## src/rtl/ahb_pkg.sv

```systemverilog
`default_nettype none
// +----------------------------------------------------------------------+
// | ahb_pkg                                                              |
// | Shared AHB encodings, arbiter state enum and sizing helpers.         |
// | Revision: 1.0                                                        |
// +----------------------------------------------------------------------+
package ahb_pkg;

    typedef enum logic [1:0] {
        HTRANS_IDLE   = 2'b00,
        HTRANS_BUSY   = 2'b01,
        HTRANS_NONSEQ = 2'b10,
        HTRANS_SEQ    = 2'b11
    } htrans_e;

    typedef enum logic [2:0] {
        HBURST_SINGLE = 3'd0,
        HBURST_INCR   = 3'd1,
        HBURST_WRAP4  = 3'd2,
        HBURST_INCR4  = 3'd3,
        HBURST_WRAP8  = 3'd4,
        HBURST_INCR8  = 3'd5,
        HBURST_WRAP16 = 3'd6,
        HBURST_INCR16 = 3'd7
    } hburst_e;

    typedef enum logic [1:0] {
        HRESP_OKAY  = 2'b00,
        HRESP_ERROR = 2'b01,
        HRESP_RETRY = 2'b10,
        HRESP_SPLIT = 2'b11
    } hresp_e;

    typedef enum logic [1:0] {
        ST_PARK  = 2'd0,
        ST_OWN   = 2'd1,
        ST_BURST = 2'd2
    } arb_state_e;

    function automatic int idx_w(input int n);
        return (n > 1) ? $clog2(n) : 1;
    endfunction

    // Beats still to come after the NONSEQ of a fixed-length burst.
    function automatic logic [3:0] burst_beats(input logic [2:0] burst);
        case (burst)
            HBURST_WRAP4,  HBURST_INCR4:  return 4'd3;
            HBURST_WRAP8,  HBURST_INCR8:  return 4'd7;
            HBURST_WRAP16, HBURST_INCR16: return 4'd15;
            default:                      return 4'd0;
        endcase
    endfunction

endpackage
`default_nettype wire

```

## src/rtl/ahb_rr_pick.sv

```systemverilog
`default_nettype none
// +----------------------------------------------------------------------+
// | ahb_rr_pick                                                          |
// | Round-robin pick: first request searching upward from ptr+1.         |
// | Revision: 1.0                                                        |
// +----------------------------------------------------------------------+
module ahb_rr_pick
    import ahb_pkg::*;
#(
    parameter int    MST_C = 2,
    localparam int   MW    = idx_w(MST_C)
) (
    input  logic [MST_C-1:0] req_i,
    input  logic [MW-1:0]    ptr_i,
    output logic [MST_C-1:0] gnt_o,
    output logic [MW-1:0]    idx_o,
    output logic             valid_o
);

    localparam int SW = MW + 1;

    logic [SW-1:0] cand;

    always_comb begin
        gnt_o   = '0;
        idx_o   = '0;
        valid_o = 1'b0;
        cand    = '0;
        for (int k = 1; k <= MST_C; k++) begin
            cand = {1'b0, ptr_i} + SW'(k);
            if (cand >= SW'(MST_C)) begin
                cand = cand - SW'(MST_C);
            end
            for (int j = 0; j < MST_C; j++) begin
                if (!valid_o && req_i[j] && (cand == SW'(j))) begin
                    gnt_o[j] = 1'b1;
                    idx_o    = MW'(j);
                    valid_o  = 1'b1;
                end
            end
        end
    end

endmodule
`default_nettype wire

```

## src/rtl/ahb_arbiter.sv

```systemverilog
`default_nettype none
// +----------------------------------------------------------------------+
// | ahb_arbiter                                                          |
// | Round-robin N:1 AHB master arbiter with burst-aware handover.        |
// | Revision: 1.0                                                        |
// +----------------------------------------------------------------------+
module ahb_arbiter
    import ahb_pkg::*;
#(
    parameter int  mst_c = 2,
    localparam int MW    = idx_w(mst_c)
) (
    input  logic                        hclk,
    input  logic                        hresetn,
    input  logic [mst_c-1:0]            hbusreq_m,
    output logic [mst_c-1:0]            hgrant_m,
    input  logic [mst_c-1:0][31:0]      haddr_m,
    input  logic [mst_c-1:0][31:0]      hwdata_m,
    input  logic [mst_c-1:0][0:0]       hwrite_m,
    input  logic [mst_c-1:0][1:0]       htrans_m,
    input  logic [mst_c-1:0][2:0]       hsize_m,
    input  logic [mst_c-1:0][2:0]       hburst_m,
    output logic [31:0]                 hrdata_m,
    output logic [1:0]                  hresp_m,
    output logic                        hready_m,
    output logic [31:0]                 haddr,
    output logic [31:0]                 hwdata,
    output logic                        hwrite,
    output logic [1:0]                  htrans,
    output logic [2:0]                  hsize,
    output logic [2:0]                  hburst,
    input  logic [31:0]                 hrdata,
    input  logic [1:0]                  hresp,
    input  logic                        hready,
    output logic [MW-1:0]               hmaster
);

    arb_state_e       state_q, state_d;
    logic [mst_c-1:0] grant_q, grant_d, pick_gnt;
    logic [MW-1:0]    gidx_q, gidx_d, ptr_q, ptr_d, pick_idx;
    logic [MW-1:0]    hmaster_q, hmaster_dp_q;
    logic [3:0]       cnt_q, cnt_d, beats;
    logic             pick_valid, trans_nonseq, trans_seq, fixed_nonseq, arb_pt;

    assign haddr    = haddr_m[hmaster_q];
    assign hwrite   = hwrite_m[hmaster_q];
    assign htrans   = htrans_m[hmaster_q];
    assign hsize    = hsize_m[hmaster_q];
    assign hburst   = hburst_m[hmaster_q];
    assign hwdata   = hwdata_m[hmaster_dp_q];
    assign hrdata_m = hrdata;
    assign hresp_m  = hresp;
    assign hready_m = hready;
    assign hgrant_m = grant_q;
    assign hmaster  = hmaster_q;

    assign beats        = burst_beats(hburst);
    assign trans_nonseq = (htrans == HTRANS_NONSEQ);
    assign trans_seq    = (htrans == HTRANS_SEQ);
    assign fixed_nonseq = trans_nonseq && (beats != 4'd0);

    ahb_rr_pick #(
        .MST_C   (mst_c)
    ) u_rr_pick (
        .req_i   (hbusreq_m),
        .ptr_i   (ptr_q),
        .gnt_o   (pick_gnt),
        .idx_o   (pick_idx),
        .valid_o (pick_valid)
    );

    always_ff @(posedge hclk or negedge hresetn) begin
        if (!hresetn) begin
            state_q <= ST_PARK;
        end else begin
            state_q <= state_d;
        end
    end

    always_comb begin
        state_d = state_q;
        if (hready) begin
            if (cnt_d != 4'd0) begin
                state_d = ST_BURST;
            end else if (arb_pt && !pick_valid) begin
                state_d = ST_PARK;
            end else if (arb_pt || (state_q == ST_BURST)) begin
                state_d = ST_OWN;
            end
        end else if (hresp != HRESP_OKAY) begin
            // First cycle of a two-cycle response: abandon the burst.
            state_d = ST_OWN;
        end
    end

    always_comb begin
        arb_pt  = (state_q == ST_BURST) ? ((cnt_q == 4'd1) && trans_seq) : !fixed_nonseq;
        cnt_d   = cnt_q;
        grant_d = grant_q;
        gidx_d  = gidx_q;
        ptr_d   = ptr_q;
        if (hready) begin
            if (trans_nonseq) begin
                cnt_d = beats;
            end else if (trans_seq && (cnt_q != 4'd0)) begin
                cnt_d = cnt_q - 4'd1;
            end
            if (arb_pt) begin
                if (pick_valid) begin
                    grant_d = pick_gnt;
                    gidx_d  = pick_idx;
                    ptr_d   = pick_idx;
                end else begin
                    // Parking on master 0 does not move the round-robin pointer.
                    grant_d = mst_c'(1);
                    gidx_d  = '0;
                end
            end
        end else if (hresp != HRESP_OKAY) begin
            cnt_d = '0;
        end
    end

    always_ff @(posedge hclk or negedge hresetn) begin
        if (!hresetn) begin
            grant_q      <= mst_c'(1);
            gidx_q       <= '0;
            ptr_q        <= '0;
            cnt_q        <= '0;
            hmaster_q    <= '0;
            hmaster_dp_q <= '0;
        end else begin
            grant_q <= grant_d;
            gidx_q  <= gidx_d;
            ptr_q   <= ptr_d;
            cnt_q   <= cnt_d;
            if (hready) begin
                hmaster_q    <= gidx_q;
                hmaster_dp_q <= hmaster_q;
            end
        end
    end

endmodule
`default_nettype wire

```

## config.mk

```make
export PLATFORM = asap7
export DESIGN_NAME = ahb_arbiter
export DESIGN_NICKNAME = d
export VERILOG_FILES = /design/src/rtl/ahb_pkg.sv /design/src/rtl/ahb_rr_pick.sv /design/src/rtl/ahb_arbiter.sv
export SDC_FILE = /design/constraint.sdc
export NUM_CORES = 1
export LEC_CHECK = 0
export ABC_AREA = 0
export BUFFER_PORTS_ARGS = -buffer_cell BUFx3_ASAP7_75t_R
export CORE_MARGIN = 2
export CORE_UTILIZATION = 30
export CORNER = BC
export DETAILED_ROUTE_END_ITERATION = 12
export PLACE_DENSITY = 0.79
export SLEW_MARGIN = 20
export SYNTH_ARGS = -nofsm -noshare
export SYNTH_HDL_FRONTEND = slang
export SYNTH_SLANG_ARGS = --single-unit
```

## constraint.sdc

```tcl
# times in ps, capacitances in fF
create_clock -name hclk -period 190 [get_ports hclk]
set_clock_uncertainty 10 [all_clocks]
set_input_delay 38 -clock hclk [delete_from_list [all_inputs] [get_ports hclk]]
set_output_delay 38 -clock hclk [all_outputs]
set_load 5 [all_outputs]
```

==> results of run 1 <==
[worst max-delay path: stages, from the launching register on]
cell                     delay [ps]
DFFASRHQNx1_ASAP7_75t_R          50
BUFx3_ASAP7_75t_R                23
BUFx12f_ASAP7_75t_R              17
AND2x2_ASAP7_75t_R               21
AO21x2_ASAP7_75t_R               18
BUFx6f_ASAP7_75t_R               14
[what timing repair did]
item                                    CTS  global route
resized for setup                        89            40
endpoints found under the setup margin   80            81
hold buffers                              1             0
gates cloned                              5             2
setup buffers                             3             3
endpoints found under the hold margin    11             0
pin swaps                                27            30
[power by group]
group | switching, W | internal (W) | leakage (nW)
sequential | 0.0000201 | 0.000104 | 1.25
clock | 0.0000292 | 0.0000279 | 0.174
combinational | 0.000539 | 0.000652 | 39.2
[registers in the layout, indices dropped and copies added (netlist names)]
signal        count
ptr_q             1
cnt_q             4
hmaster_dp_q      1
hmaster           1
state_q           2
gidx_q            1
hgrant_m          1
[synthesized netlist by cell type]
library cell             instances
OAI22x1_ASAP7_75t_R              1
INVx1_ASAP7_75t_R               13
DFFASRHQNx1_ASAP7_75t_R         11
BUFx6f_ASAP7_75t_R               2
NAND2x1_ASAP7_75t_R              9
INVx2_ASAP7_75t_R                1
OA22x2_ASAP7_75t_R               2
BUFx2_ASAP7_75t_R               51
TIEHIx1_ASAP7_75t_R              1
OA21x2_ASAP7_75t_R               5
AND2x2_ASAP7_75t_R              75
AOI21x1_ASAP7_75t_R              3
AO32x2_ASAP7_75t_R               2
AND4x1_ASAP7_75t_R               1
OA211x2_ASAP7_75t_R              2
AO21x2_ASAP7_75t_R               2
NOR3x1_ASAP7_75t_R               2
AO21x1_ASAP7_75t_R              77
AO22x1_ASAP7_75t_R               2
OR3x1_ASAP7_75t_R                1
AOI211x1_ASAP7_75t_R             1
AND5x1_ASAP7_75t_R               1
OAI21x1_ASAP7_75t_R              2
NOR2x1_ASAP7_75t_R               3
AND3x1_ASAP7_75t_R               4
AO32x1_ASAP7_75t_R               2
[per-stage QoR]
step,setup WS (ps),util [%],cells,TNS [ps]
final,-40.03,64.35,579,-2179
after global routing,-45.72,64.35,579,-2652
after CTS,-33.57,61.51,574,-1951
after detailed placement,-19.10,56.78,562,-429.3
after global placement,-16.16,56.78,562,-354.0
after floorplan,-21.53,-,286,-61.44
[routing by layer]
layer / global-route usage, % / vias to the layer above / wire length, µm
M1: - / 1347 / -
M3: 15.69 / 308 / 585
M6: 0.9125 / 0 / 13
M5: 7.716 / 24 / 250
M7: 0 / - / 0
M4: 4.347 / 216 / 186
M2: 16.17 / 1662 / 440
[final timing paths]
kind / end / start / slack, ps
max: haddr[16] / hmaster / -40
min: cnt_q[2] / hresetn / 5
max reg2reg: state_q[0] / hmaster / -34
min reg2reg: state_q[1] / state_q[1] / 29
max in group asynchronous: hgrant_m[0] / hresetn / 143
min in group hclk: ptr_q / hbusreq_m[0] / 21
[cell families (layout without fill, tap and decap cells)]
family / count (synthesis) / count (layout)
AO/OA/AOI/OAI: 101 / 101
AND/OR/NAND/NOR: 96 / 96
buffers and inverters: 67 / 292
flip-flops: 11 / 11
other: 1 / 11
[area by class of cell]
class                      instances  area share, %
multi-input combinational        197          37.90
timing repair buffer             274          48.38
tie                               11         0.8668
inverter                          14          1.235
clock buffer                       4         0.5253
tap                               68          3.572
sequential                        11          7.512
==> flow_summary.rst, run 1 <==
.. list-table::
   :header-rows: 1

   * - Metric
     - Value
   * - Detailed Route Iter0 Violations
     - just under 90
   * - Area leader, netlist
     - AO21x1_ASAP7_75t_R
   * - Number of instances in the synthesized netlist
     - 276
   * - Detailed-routing iteration count for the pre-antenna-repair pass
     - 3
   * - RSZ-0062 raised after global routing
     - true
   * - Complex-gate fraction of the synthesized area
     - between 30% and 40%
   * - Worst-path maximum fanout
     - 28
   * - Global route total overflow
     - 0
   * - Core area
     - 86.26 µm²
   * - Maximum number of pins on one net before global-route repair
     - 29
   * - Number of I/O pins
     - ~300
   * - Critical path endpoint category
     - primary output
   * - Total global-route track usage
     - 8.924%
   * - Clock slew seen by the registers of the worst setup and hold paths
     - approximately 16 ps
   * - Post-synthesis instance area
     - around 27 µm²
   * - Count of pins over their slew limit
     - 0
   * - Number of antenna-violating nets in the routed design
     - 0
   * - Fraction of post-synthesis cell area in the top cell type by area
     - between 20 and 25%
   * - Total power consumption of the routed design
     - between 0.001 and 0.0015 W
   * - Die Y-Extent
     - around 14 µm
   * - CTS tree
     - built
   * - Violated checks
     - negative setup slack
   * - Highest ir drop seen on vdd
     - between 6 and 7 mV
   * - Final critical delay including setup and external delays
     - around 230 ps
   * - Mean instance size in the synthesized netlist
     - slightly below 0.1 µm²
   * - TritonCTS Sinks
     - 11
   * - Yosys reg bits
     - 11
   * - Total area of sequential cells
     - approximately 4.2 µm²
   * - Classification of the worst setup path
     - flop to primary output
   * - Final net count
     - between 600 and 700
   * - YS warnings
     - 1
   * - Final Setup Violations
     - 81
   * - CP arrival
     - 182 ps
   * - Total wire length
     - around 1500 µm
   * - Most frequent standard cell in the layout excluding fill and tap cells
     - BUFx3_ASAP7_75t_R
   * - Relative max-transition margin
     - 85.90%
   * - Number of core rows
     - 34
   * - Total of max-cap violations
     - 0
   * - Global placer's final weighted congestion
     - around 0.57
   * - Commonest cells after routing, fill and taps aside
     - 230 x BUFx3_ASAP7_75t_R, 56 x AO21x1_ASAP7_75t_R, 41 x AND2x4_ASAP7_75t_R
   * - Via count of the routed design
     - 3557
   * - Post-synthesis xor/xnor area fraction
     - 0%
   * - Number of input and output port buffers inserted
     - 231
   * - Overall die area
     - 182.3 µm²
   * - Fraction of final layout cells sized beyond drive strength 1
     - approximately 77%
   * - Number of DRC violations after detailed routing
     - 0
   * - Post-detailed-placement cell area
     - just under 50 µm²
   * - Mean number of vias per cell
     - just over 6
   * - Post-synthesis adder-cell area fraction
     - 0%
   * - Combinational family with the most area after synthesis
     - compound AO/OA/AOI/OAI gates
   * - Fillcell total
     - 470
   * - Multi-input logic area
     - roughly 21 µm²
   * - Highest achievable clock rate
     - between 4000 and 5000 MHz
   * - Die boundary width
     - 13.50 µm
   * - Number of global-route vias before repair
     - around 3600
   * - Number of hold violations in the final report
     - 0
   * - CTS buffer count
     - 3
   * - Kind of path behind the tightest hold check
     - primary input to asynchronous set/reset pin
   * - P per Cell Area
     - 24740 nW/µm²
   * - Layout Area Growth over Synthesis
     - 105.0%
   * - Startpoint class of the critical path
     - flop
   * - Result of the run
     - finished, violations left
   * - Synthesized-area fraction occupied by and/or/nand/nor cells
     - roughly a third
   * - Seq/Total Area, Yosys
     - 15.40%
   * - Top area cells in the synthesized netlist
     - AO21x1_ASAP7_75t_R 25%, AND2x2_ASAP7_75t_R 24%, DFFASRHQNx1_ASAP7_75t_R 15%
   * - Number of H-tree levels
     - 1
   * - Worst-case clock buffer depth
     - 2
   * - Detailed placer's ending HPWL
     - 1245 µm
   * - Routed wirelength normalized by instance count
     - between 2 and 3 µm
   * - Least-Margin Pin Slew
     - ~45 ps
   * - Clock tree root buffer cell
     - BUFx2_ASAP7_75t_R
   * - Required time worst endpoint
     - between 100 and 150 ps
   * - Worst Reg2Reg Path Length in Cells
     - 9
   * - Initial Util
     - 31.39%
   * - Global-route wire length before repair
     - ~2000 µm
   * - Skew-Pair Late Insertion Delay
     - ~30 ps
   * - Final clock period utilization by the worst path
     - 121.1%
   * - Worst hold slack
     - about 5 ps
   * - Static Leak
     - just over 40 nW
   * - Final design instance area without fill
     - roughly 56 µm²
   * - Worst-case setup margin in the final layout
     - -40.03 ps
   * - Number of diodes added for antenna fixing
     - 0
   * - Number of unique standard cell types used by synthesis
     - 26
Power figures use the tool's default switching activity.
==> run 2, diff against run 1 <==
--- a/config.mk
+++ b/config.mk
@@ -11,7 +11,7 @@
 export CORE_UTILIZATION = 30
 export CORNER = BC
 export DETAILED_ROUTE_END_ITERATION = 12
-export PLACE_DENSITY = 0.79
+export PLACE_DENSITY = 0.84
 export SLEW_MARGIN = 20
 export SYNTH_ARGS = -nofsm -noshare
 export SYNTH_HDL_FRONTEND = slang
==> run 2 against run 1 <==
  * The flow still finishes with violations (negative setup slack)
  * Maximum frequency up 2.7%
  * Die area unchanged
  * Worst hold slack worse by 0.68 ps
  * Design area fell by 3.8%
  * First-iteration DRC count down 66%
==> flow_summary.rst, run 2 (synthesized netlist as in run 1, its figures left out) <==
.. list-table::
   :header-rows: 1

   * - Metric
     - Value
   * - Worst-path maximum fanout
     - 4
   * - Number of H-tree levels
     - 1
   * - Slack of the worst reg-to-reg path
     - -34 ps
   * - Crit path from
     - hmaster
   * - Global-route wire length before repair
     - between 2000 and 2500 µm
   * - Total power consumption of the routed design
     - between 0.001 and 0.0015 W
   * - Mean number of vias per cell
     - between 6 and 7
   * - Maximum number of pins on one net before global-route repair
     - 18
   * - Skew-Pair Late Insertion Delay
     - 30 ps
   * - Global route total overflow
     - 0
   * - Sw power
     - a little under 0.0006 W
   * - Combinational power share
     - a little under nine tenths
   * - Initial Util
     - about a third
   * - Layout Area Growth over Synthesis
     - 97.15%
   * - Sum of routed wire segments on M2
     - ~460 µm
   * - Classification of the worst setup path
     - flop to flop
   * - Worst slack after detailed placement
     - -23.58 ps
   * - Routed wirelength normalized by instance count
     - about 2.5 µm
   * - M3 routed wirelength
     - ~560 µm
   * - Critical path endpoint category
     - flop
   * - Launch point of the worst reg-to-reg path
     - hmaster
   * - Number of input and output port buffers inserted
     - about 230
   * - Number of antenna-violating nets in the routed design
     - 0
   * - Violated checks
     - negative setup slack
   * - Number of flip-flops in the largest register
     - 4
   * - Most frequent standard cell in the layout excluding fill and tap cells
     - BUFx3_ASAP7_75t_R
   * - TritonCTS Sinks
     - 11
   * - Die boundary width
     - 13.50 µm
   * - Count of pins over their slew limit
     - 0
   * - Endpoint of the worst setup timing path
     - hgrant_m[0]
   * - Final critical delay including setup and external delays
     - around 220 ps
   * - Final Setup Violations
     - between 80 and 90
   * - CTS tree
     - built
   * - Detailed placer's ending HPWL
     - ~1200 µm
   * - Startpoint class of the critical path
     - flop
   * - Post-detailed-placement cell area
     - about 48 µm²
   * - Kind of path behind the tightest hold check
     - primary input to asynchronous set/reset pin
   * - P per Cell Area
     - 24630 nW/µm²
   * - Final net count
     - 697
   * - Least-Margin Pin Slew
     - 34.36 ps
   * - CTS buffer count
     - 3
   * - CP arrival
     - 230 ps
   * - Fraction of final layout cells sized beyond drive strength 1
     - 76.32%
   * - Detailed-routing iteration count for the pre-antenna-repair pass
     - 2
   * - Total global-route track usage
     - between 8 and 9%
   * - Highest achievable clock rate
     - between 4000 and 5000 MHz
   * - Detailed Route Iter0 Violations
     - 30
   * - Capture instance of the worst register-to-register path
     - hgrant_m[0]
   * - Switching part of the total
     - between 40% and 50%
   * - Overall die area
     - between 150 and 200 µm²
   * - Fraction of power consumed by sequential logic
     - approximately a tenth
   * - Top flop regs
     - cnt_q (4), state_q (2)
   * - Number of diodes added for antenna fixing
     - 0
   * - Highest ir drop seen on vdd
     - 5.024 mV
   * - Core area
     - around 86 µm²
   * - Clock slew seen by the registers of the worst setup and hold paths
     - 16 ps
   * - Worst-case setup margin in the final layout
     - -34.00 ps
   * - Total wire length
     - roughly 1500 µm
   * - Die Y-Extent
     - roughly 14 µm
   * - Number of global-route vias before repair
     - ~3600
   * - Number of DRC violations after detailed routing
     - 0
   * - Internal power of the cells
     - about 0.00074 W
   * - RSZ-0062 raised after global routing
     - true
   * - Global placer's final weighted congestion
     - between 0.5 and 0.6
   * - Routed M4 length
     - around 180 µm
   * - Relative max-transition margin
     - 89.26%
   * - Total of max-cap violations
     - 0
   * - Largest register by flop count
     - cnt_q
   * - Number of core rows
     - 34
   * - Commonest cells after routing, fill and taps aside
     - 245 x BUFx3_ASAP7_75t_R, 56 x AO21x1_ASAP7_75t_R, 53 x AND2x2_ASAP7_75t_R
   * - Worst Reg2Reg Path Length in Cells
     - 9
   * - Required time worst endpoint
     - 196 ps
   * - Worst-case clock buffer depth
     - 2
   * - Number of hold violations in the final report
     - 0
   * - Final design instance area without fill
     - ~53 µm²
   * - Clock tree root buffer cell
     - BUFx2_ASAP7_75t_R
   * - Final clock period utilization by the worst path
     - 117.9%
   * - Clock network fraction of design power
     - roughly 4.4%
   * - Via count of the routed design
     - 3592
   * - Number of I/O pins
     - about 300
   * - Static Leak
     - 37.93 nW
   * - Result of the run
     - finished, violations left
## run 2: cell types whose count changed in the layout (fill, tap and decap cells not counted), sizes merged
cell,change
BUF,-1
INV,+1
## run 2: worst min-delay path by stage
stage / end / start / depth (start not counted)
after floorplan: hgrant_m[0] / hresetn / 0
after global routing: cnt_q[3] / hresetn / 2
final: cnt_q[2] / hresetn / 2
after CTS: cnt_q[2] / hresetn / 2
after global placement: state_q[1] / state_q[1] / 1
after detailed placement: state_q[1] / state_q[1] / 1
## run 2: final cells by class
class | instances | area [µm²]
clock buffers | 4 | 0.2916
fillers | 483 | 32.88
inverters | 14 | 0.7436
multi-input cells | 197 | 19.87
flip-flops and latches | 11 | 4.170
well taps | 68 | 1.983
tie cells | 11 | 0.4811
repair buffers | 273 | 25.76
repair inverters | 1 | 0.07290
## run 2: power by group through the flow
stage | combinational (W) | clock (W) | sequential [W]
final | 0.00113 | 0.0000577 | 0.000122
after global routing | 0.00117 | 0.0000609 | 0.000124
after CTS | 0.00108 | 0.0000577 | 0.000125
after detailed placement | 0.000978 | 0 | 0.000125
after global placement | 0.000971 | 0 | 0.000125
after floorplan | 0.000663 | 0 | 0.000125
## run 2: repair_timing
item | CTS | global route
gates cloned | 7 | 4
setup buffers | 4 | 6
gates resized for setup | 57 | 35
hold buffers | 1 | 0
endpoints found under the hold margin | 11 | 0
endpoints found under the setup margin | 78 | 82
pin swaps | 22 | 16
## run 2: critical path, cell delays in order, from the launching register on
cell	delay (ps)
DFFASRHQNx1_ASAP7_75t_R	44
BUFx3_ASAP7_75t_R	17
BUFx6f_ASAP7_75t_R	13
AND2x4_ASAP7_75t_R	14
AO32x2_ASAP7_75t_R	24
OAI21x1_ASAP7_75t_R	14
AO32x2_ASAP7_75t_R	34
AND4x1_ASAP7_75t_R	17
BUFx3_ASAP7_75t_R	14
AOI21x1_ASAP7_75t_R	8
## run 2: per-layer routing
| layer | vias up | part of all wire [%] | global-route usage (%) |
|---|---|---|---|
| M5 | 32 | 16 | 7.113 |
| M6 | 0 | 1.4 | 1.352 |
| M2 | 1675 | 32 | 16.39 |
| M1 | 1347 | - | - |
| M3 | 347 | 38 | 15.19 |
| M7 | - | 0 | 0 |
| M4 | 191 | 12 | 4.325 |
## run 2: per-stage QoR
step | TNS (ps) | instances | hold slack, ps | utilization, %
3_3_place_gp | -655.9 | 555 | 28.89 | 55.80
5_1_grt | -2304 | 579 | 4.017 | 61.88
4_1_cts | -1841 | 571 | 4.957 | 59.96
6_report | -1898 | 579 | 4.389 | 61.88
3_5_place_dp | -667.7 | 555 | 28.75 | 55.80
2_1_floorplan | -61.44 | 286 | 2.208 | -
==> run 3, diff against run 2 <==
==> constraint.sdc (replaced) <==
# times in ps, capacitances in fF
create_clock -name hclk -period 190 [get_ports hclk]
set_clock_uncertainty 10 [all_clocks]
set_input_delay 9.5 -clock hclk [delete_from_list [all_inputs] [get_ports hclk]]
set_output_delay 9.5 -clock hclk [all_outputs]
set_load 5 [all_outputs]
==> run 3 against run 2 <==
  * The run still ends with negative setup slack unresolved
  * Count of clock-buffer cells in the layout is the same
  * Critical path type unchanged
  * Wire length about the same
  * Core utilization is 0.76 points lower
  * Die area stayed put
  * Global-route usage fell by 0.15 points
  * Via count grew 1.7%
  * Combinational power about the same
  * Setup slack better by 6.9 ps
  * Cell count unchanged
==> flow_summary.rst, run 3 (synthesized netlist as in run 1, its figures left out) <==
.. list-table::
   :header-rows: 1

   * - Metric
     - Value
   * - Detailed-routing iteration count for the pre-antenna-repair pass
     - 3
   * - Number of input and output port buffers inserted
     - approximately 230
   * - Number of global-route vias before repair
     - 3546
   * - Detailed Route Iter0 Violations
     - between 90 and 100
   * - CTS tree
     - built
   * - Core area
     - approximately 86 µm²
   * - Internal power of the cells
     - 0.0007282 W
   * - Number of core rows
     - 34
   * - Worst-case setup margin in the final layout
     - -27.06 ps
   * - Bufs and invs on worst path
     - 1
   * - Switching part of the total
     - between 40% and 50%
   * - Die boundary width
     - roughly 14 µm
   * - Final Setup Violations
     - 46
   * - Total of max-cap violations
     - 0
   * - Highest ir drop seen on vdd
     - ~5.5 mV
   * - Worst-case clock buffer depth
     - 2
   * - Final net count
     - approximately 700
   * - Result of the run
     - finished, violations left
   * - Total area of sequential cells
     - between 4 and 5 µm²
   * - Multi-input logic area
     - between 15 and 20 µm²
   * - Number of instances in the placed design
     - 550
   * - Clock slew seen by the registers of the worst setup and hold paths
     - between 15 and 20 ps
   * - Number of H-tree levels
     - 1
   * - Mean number of vias per cell
     - approximately 6.3
   * - Clock network fraction of design power
     - 4.5%
   * - Number of diodes added for antenna fixing
     - 0
   * - CTS buffer count
     - 3
   * - Combinational power share
     - 85.8%
   * - Startpoint class of the critical path
     - flop
   * - Static Leak
     - 36.96 nW
   * - Fillcell total
     - approximately 450
   * - Fin util
     - 61.12%
   * - Number of DRC violations after detailed routing
     - 0
   * - Violated checks
     - negative setup slack
   * - Most frequent standard cell in the layout excluding fill and tap cells
     - BUFx3_ASAP7_75t_R
   * - Total global-route track usage
     - about 8.6%
   * - Cell family with the largest share of critical-path delay
     - compound AO/OA/AOI/OAI gates
   * - Number of antenna-violating nets in the routed design
     - 0
   * - Highest achievable clock rate
     - 4607 MHz
   * - Global route total overflow
     - 0
   * - Fraction of final layout cells sized beyond drive strength 1
     - just over 70%
   * - Clock tree root buffer cell
     - BUFx2_ASAP7_75t_R
   * - Worst hold slack
     - approximately 0.7 ps
   * - Classification of the worst setup path
     - flop to flop
   * - Sw power
     - approximately 0.00058 W
   * - Number of hold violations in the final report
     - 0
   * - Maximum number of pins on one net before global-route repair
     - 40
   * - RSZ-0062 raised after global routing
     - true
   * - Via count of the routed design
     - between 3000 and 4000
   * - Count of pins over their slew limit
     - 0
   * - Worst slack after detailed placement
     - -23.51 ps
   * - Relative max-transition margin
     - between 80% and 90%
   * - Sequence of cells on the critical path
     - BUFx3, AND2x4, AO21x2, OAI21x1, AO32x2, AND4x1, AO21x2
   * - Layout Area Growth over Synthesis
     - 94.72%
   * - Worst-path maximum fanout
     - 4
   * - Non-filler cells, final
     - around 580
   * - Total power consumption of the routed design
     - about 0.0013 W
   * - Detailed placer's ending HPWL
     - approximately 1200 µm
   * - Total wire length
     - roughly 1500 µm
   * - Routed wirelength normalized by instance count
     - 2.511 µm
   * - Skew-Pair Late Insertion Delay
     - between 30 and 40 ps
   * - Top flop regs
     - cnt_q (4), state_q (2)
   * - Overall die area
     - roughly 180 µm²
   * - Fraction of power consumed by sequential logic
     - 9.8%
   * - Die Y-Extent
     - 13.50 µm
   * - Number of flip-flops in the largest register
     - 4
   * - Global-route wire length before repair
     - ~2000 µm
   * - Commonest cells after routing, fill and taps aside
     - 246 x BUFx3_ASAP7_75t_R, 76 x AO21x1_ASAP7_75t_R, 57 x AND2x2_ASAP7_75t_R
   * - Initial Util
     - about a third
   * - Global placer's final weighted congestion
     - approximately 0.54
   * - Critical path endpoint category
     - flop
   * - Required time worst endpoint
     - 196 ps
   * - Kind of path behind the tightest hold check
     - primary input to flop
   * - Final clock period utilization by the worst path
     - 114.2%
   * - Largest register by flop count
     - cnt_q
   * - Number of I/O pins
     - 296
   * - TritonCTS Sinks
     - 11
   * - Critical Path Most Common Cell
     - AO21x2_ASAP7_75t_R
   * - Cell type of the slowest stage on the worst timing path
     - DFFASRHQNx1_ASAP7_75t_R
   * - Least-Margin Pin Slew
     - 45.76 ps
   * - Final critical delay including setup and external delays
     - 217.1 ps
   * - CP arrival
     - between 200 and 250 ps
   * - Delay of the slowest critical-path stage
     - between 50 and 60 ps
   * - P per Cell Area
     - between 20000 and 25000 nW/µm²
-- run 3: cell count changes in the layout (fill, tap and decap cells not counted), sizes merged --
cell,delta
BUF,+1
INV,-1
-- run 3: metal layers --
layer | global-route usage [%] | wire (µm)
M2 | 15.70 | 429
M4 | 4.194 | 197
M7 | 0 | 0
M6 | 1.284 | 17
M5 | 6.486 | 219
M3 | 15.72 | 590
-- run 3: power groups by stage --
stage	logic (W)	registers, W	clock network (W)
after floorplan	0.000653	0.000125	0
after global placement	0.000954	0.000128	0
after detailed placement	0.000962	0.000128	0
after CTS	0.00106	0.000126	0.0000580
after global routing	0.00115	0.000129	0.0000604
final	0.00112	0.000128	0.0000581
-- run 3: timing repair --
action | in CTS | in global routing
hold buffers | 8 | 0
pin swaps | 30 | 21
endpoints found under the hold margin | 19 | 0
gates cloned | 3 | 4
resized for setup | 38 | 26
setup endpoints to repair | 46 | 71
setup buffers | 6 | 4
-- run 3: tightest hold or removal path: stages --
cell and delay [ps]:
BUFx3_ASAP7_75t_R 11, NOR3x1_ASAP7_75t_R 10, AOI21x1_ASAP7_75t_R 7, AO22x1_ASAP7_75t_R 15
-- run 3: path summary, 6_finish.rpt --
kind | from | end | slack (ps) | cells past startpoint
max | hmaster | gidx_q | -27 | 7
min | hbusreq_m[1] | state_q[0] | 0.7 | 4
max reg2reg | hmaster | gidx_q | -27 | 7
min reg2reg | state_q[1] | state_q[1] | 29 | 1
max in group asynchronous | hresetn | hgrant_m[0] | 139 | 4
min in group asynchronous | hresetn | hmaster | 2 | 4
-- run 3: through the flow --
step	instance area [µm²]	setup TNS, ps
after floorplan	27.59	-61.44
final	52.72	-731.2
after global placement	47.40	-77.62
after global routing	52.72	-907.3
after CTS	50.97	-523.7
after detailed placement	47.40	-88.81
-- run 3: area by class of cell --
class	instances	area share (%)
Timing Repair Buffer	274	48.89
Multi-Input combinational cell	197	36.70
Sequential cell	11	7.909
Tap cell	68	3.761
Inverter	14	1.272
Tie cell	11	0.9126
Clock buffer	4	0.5531
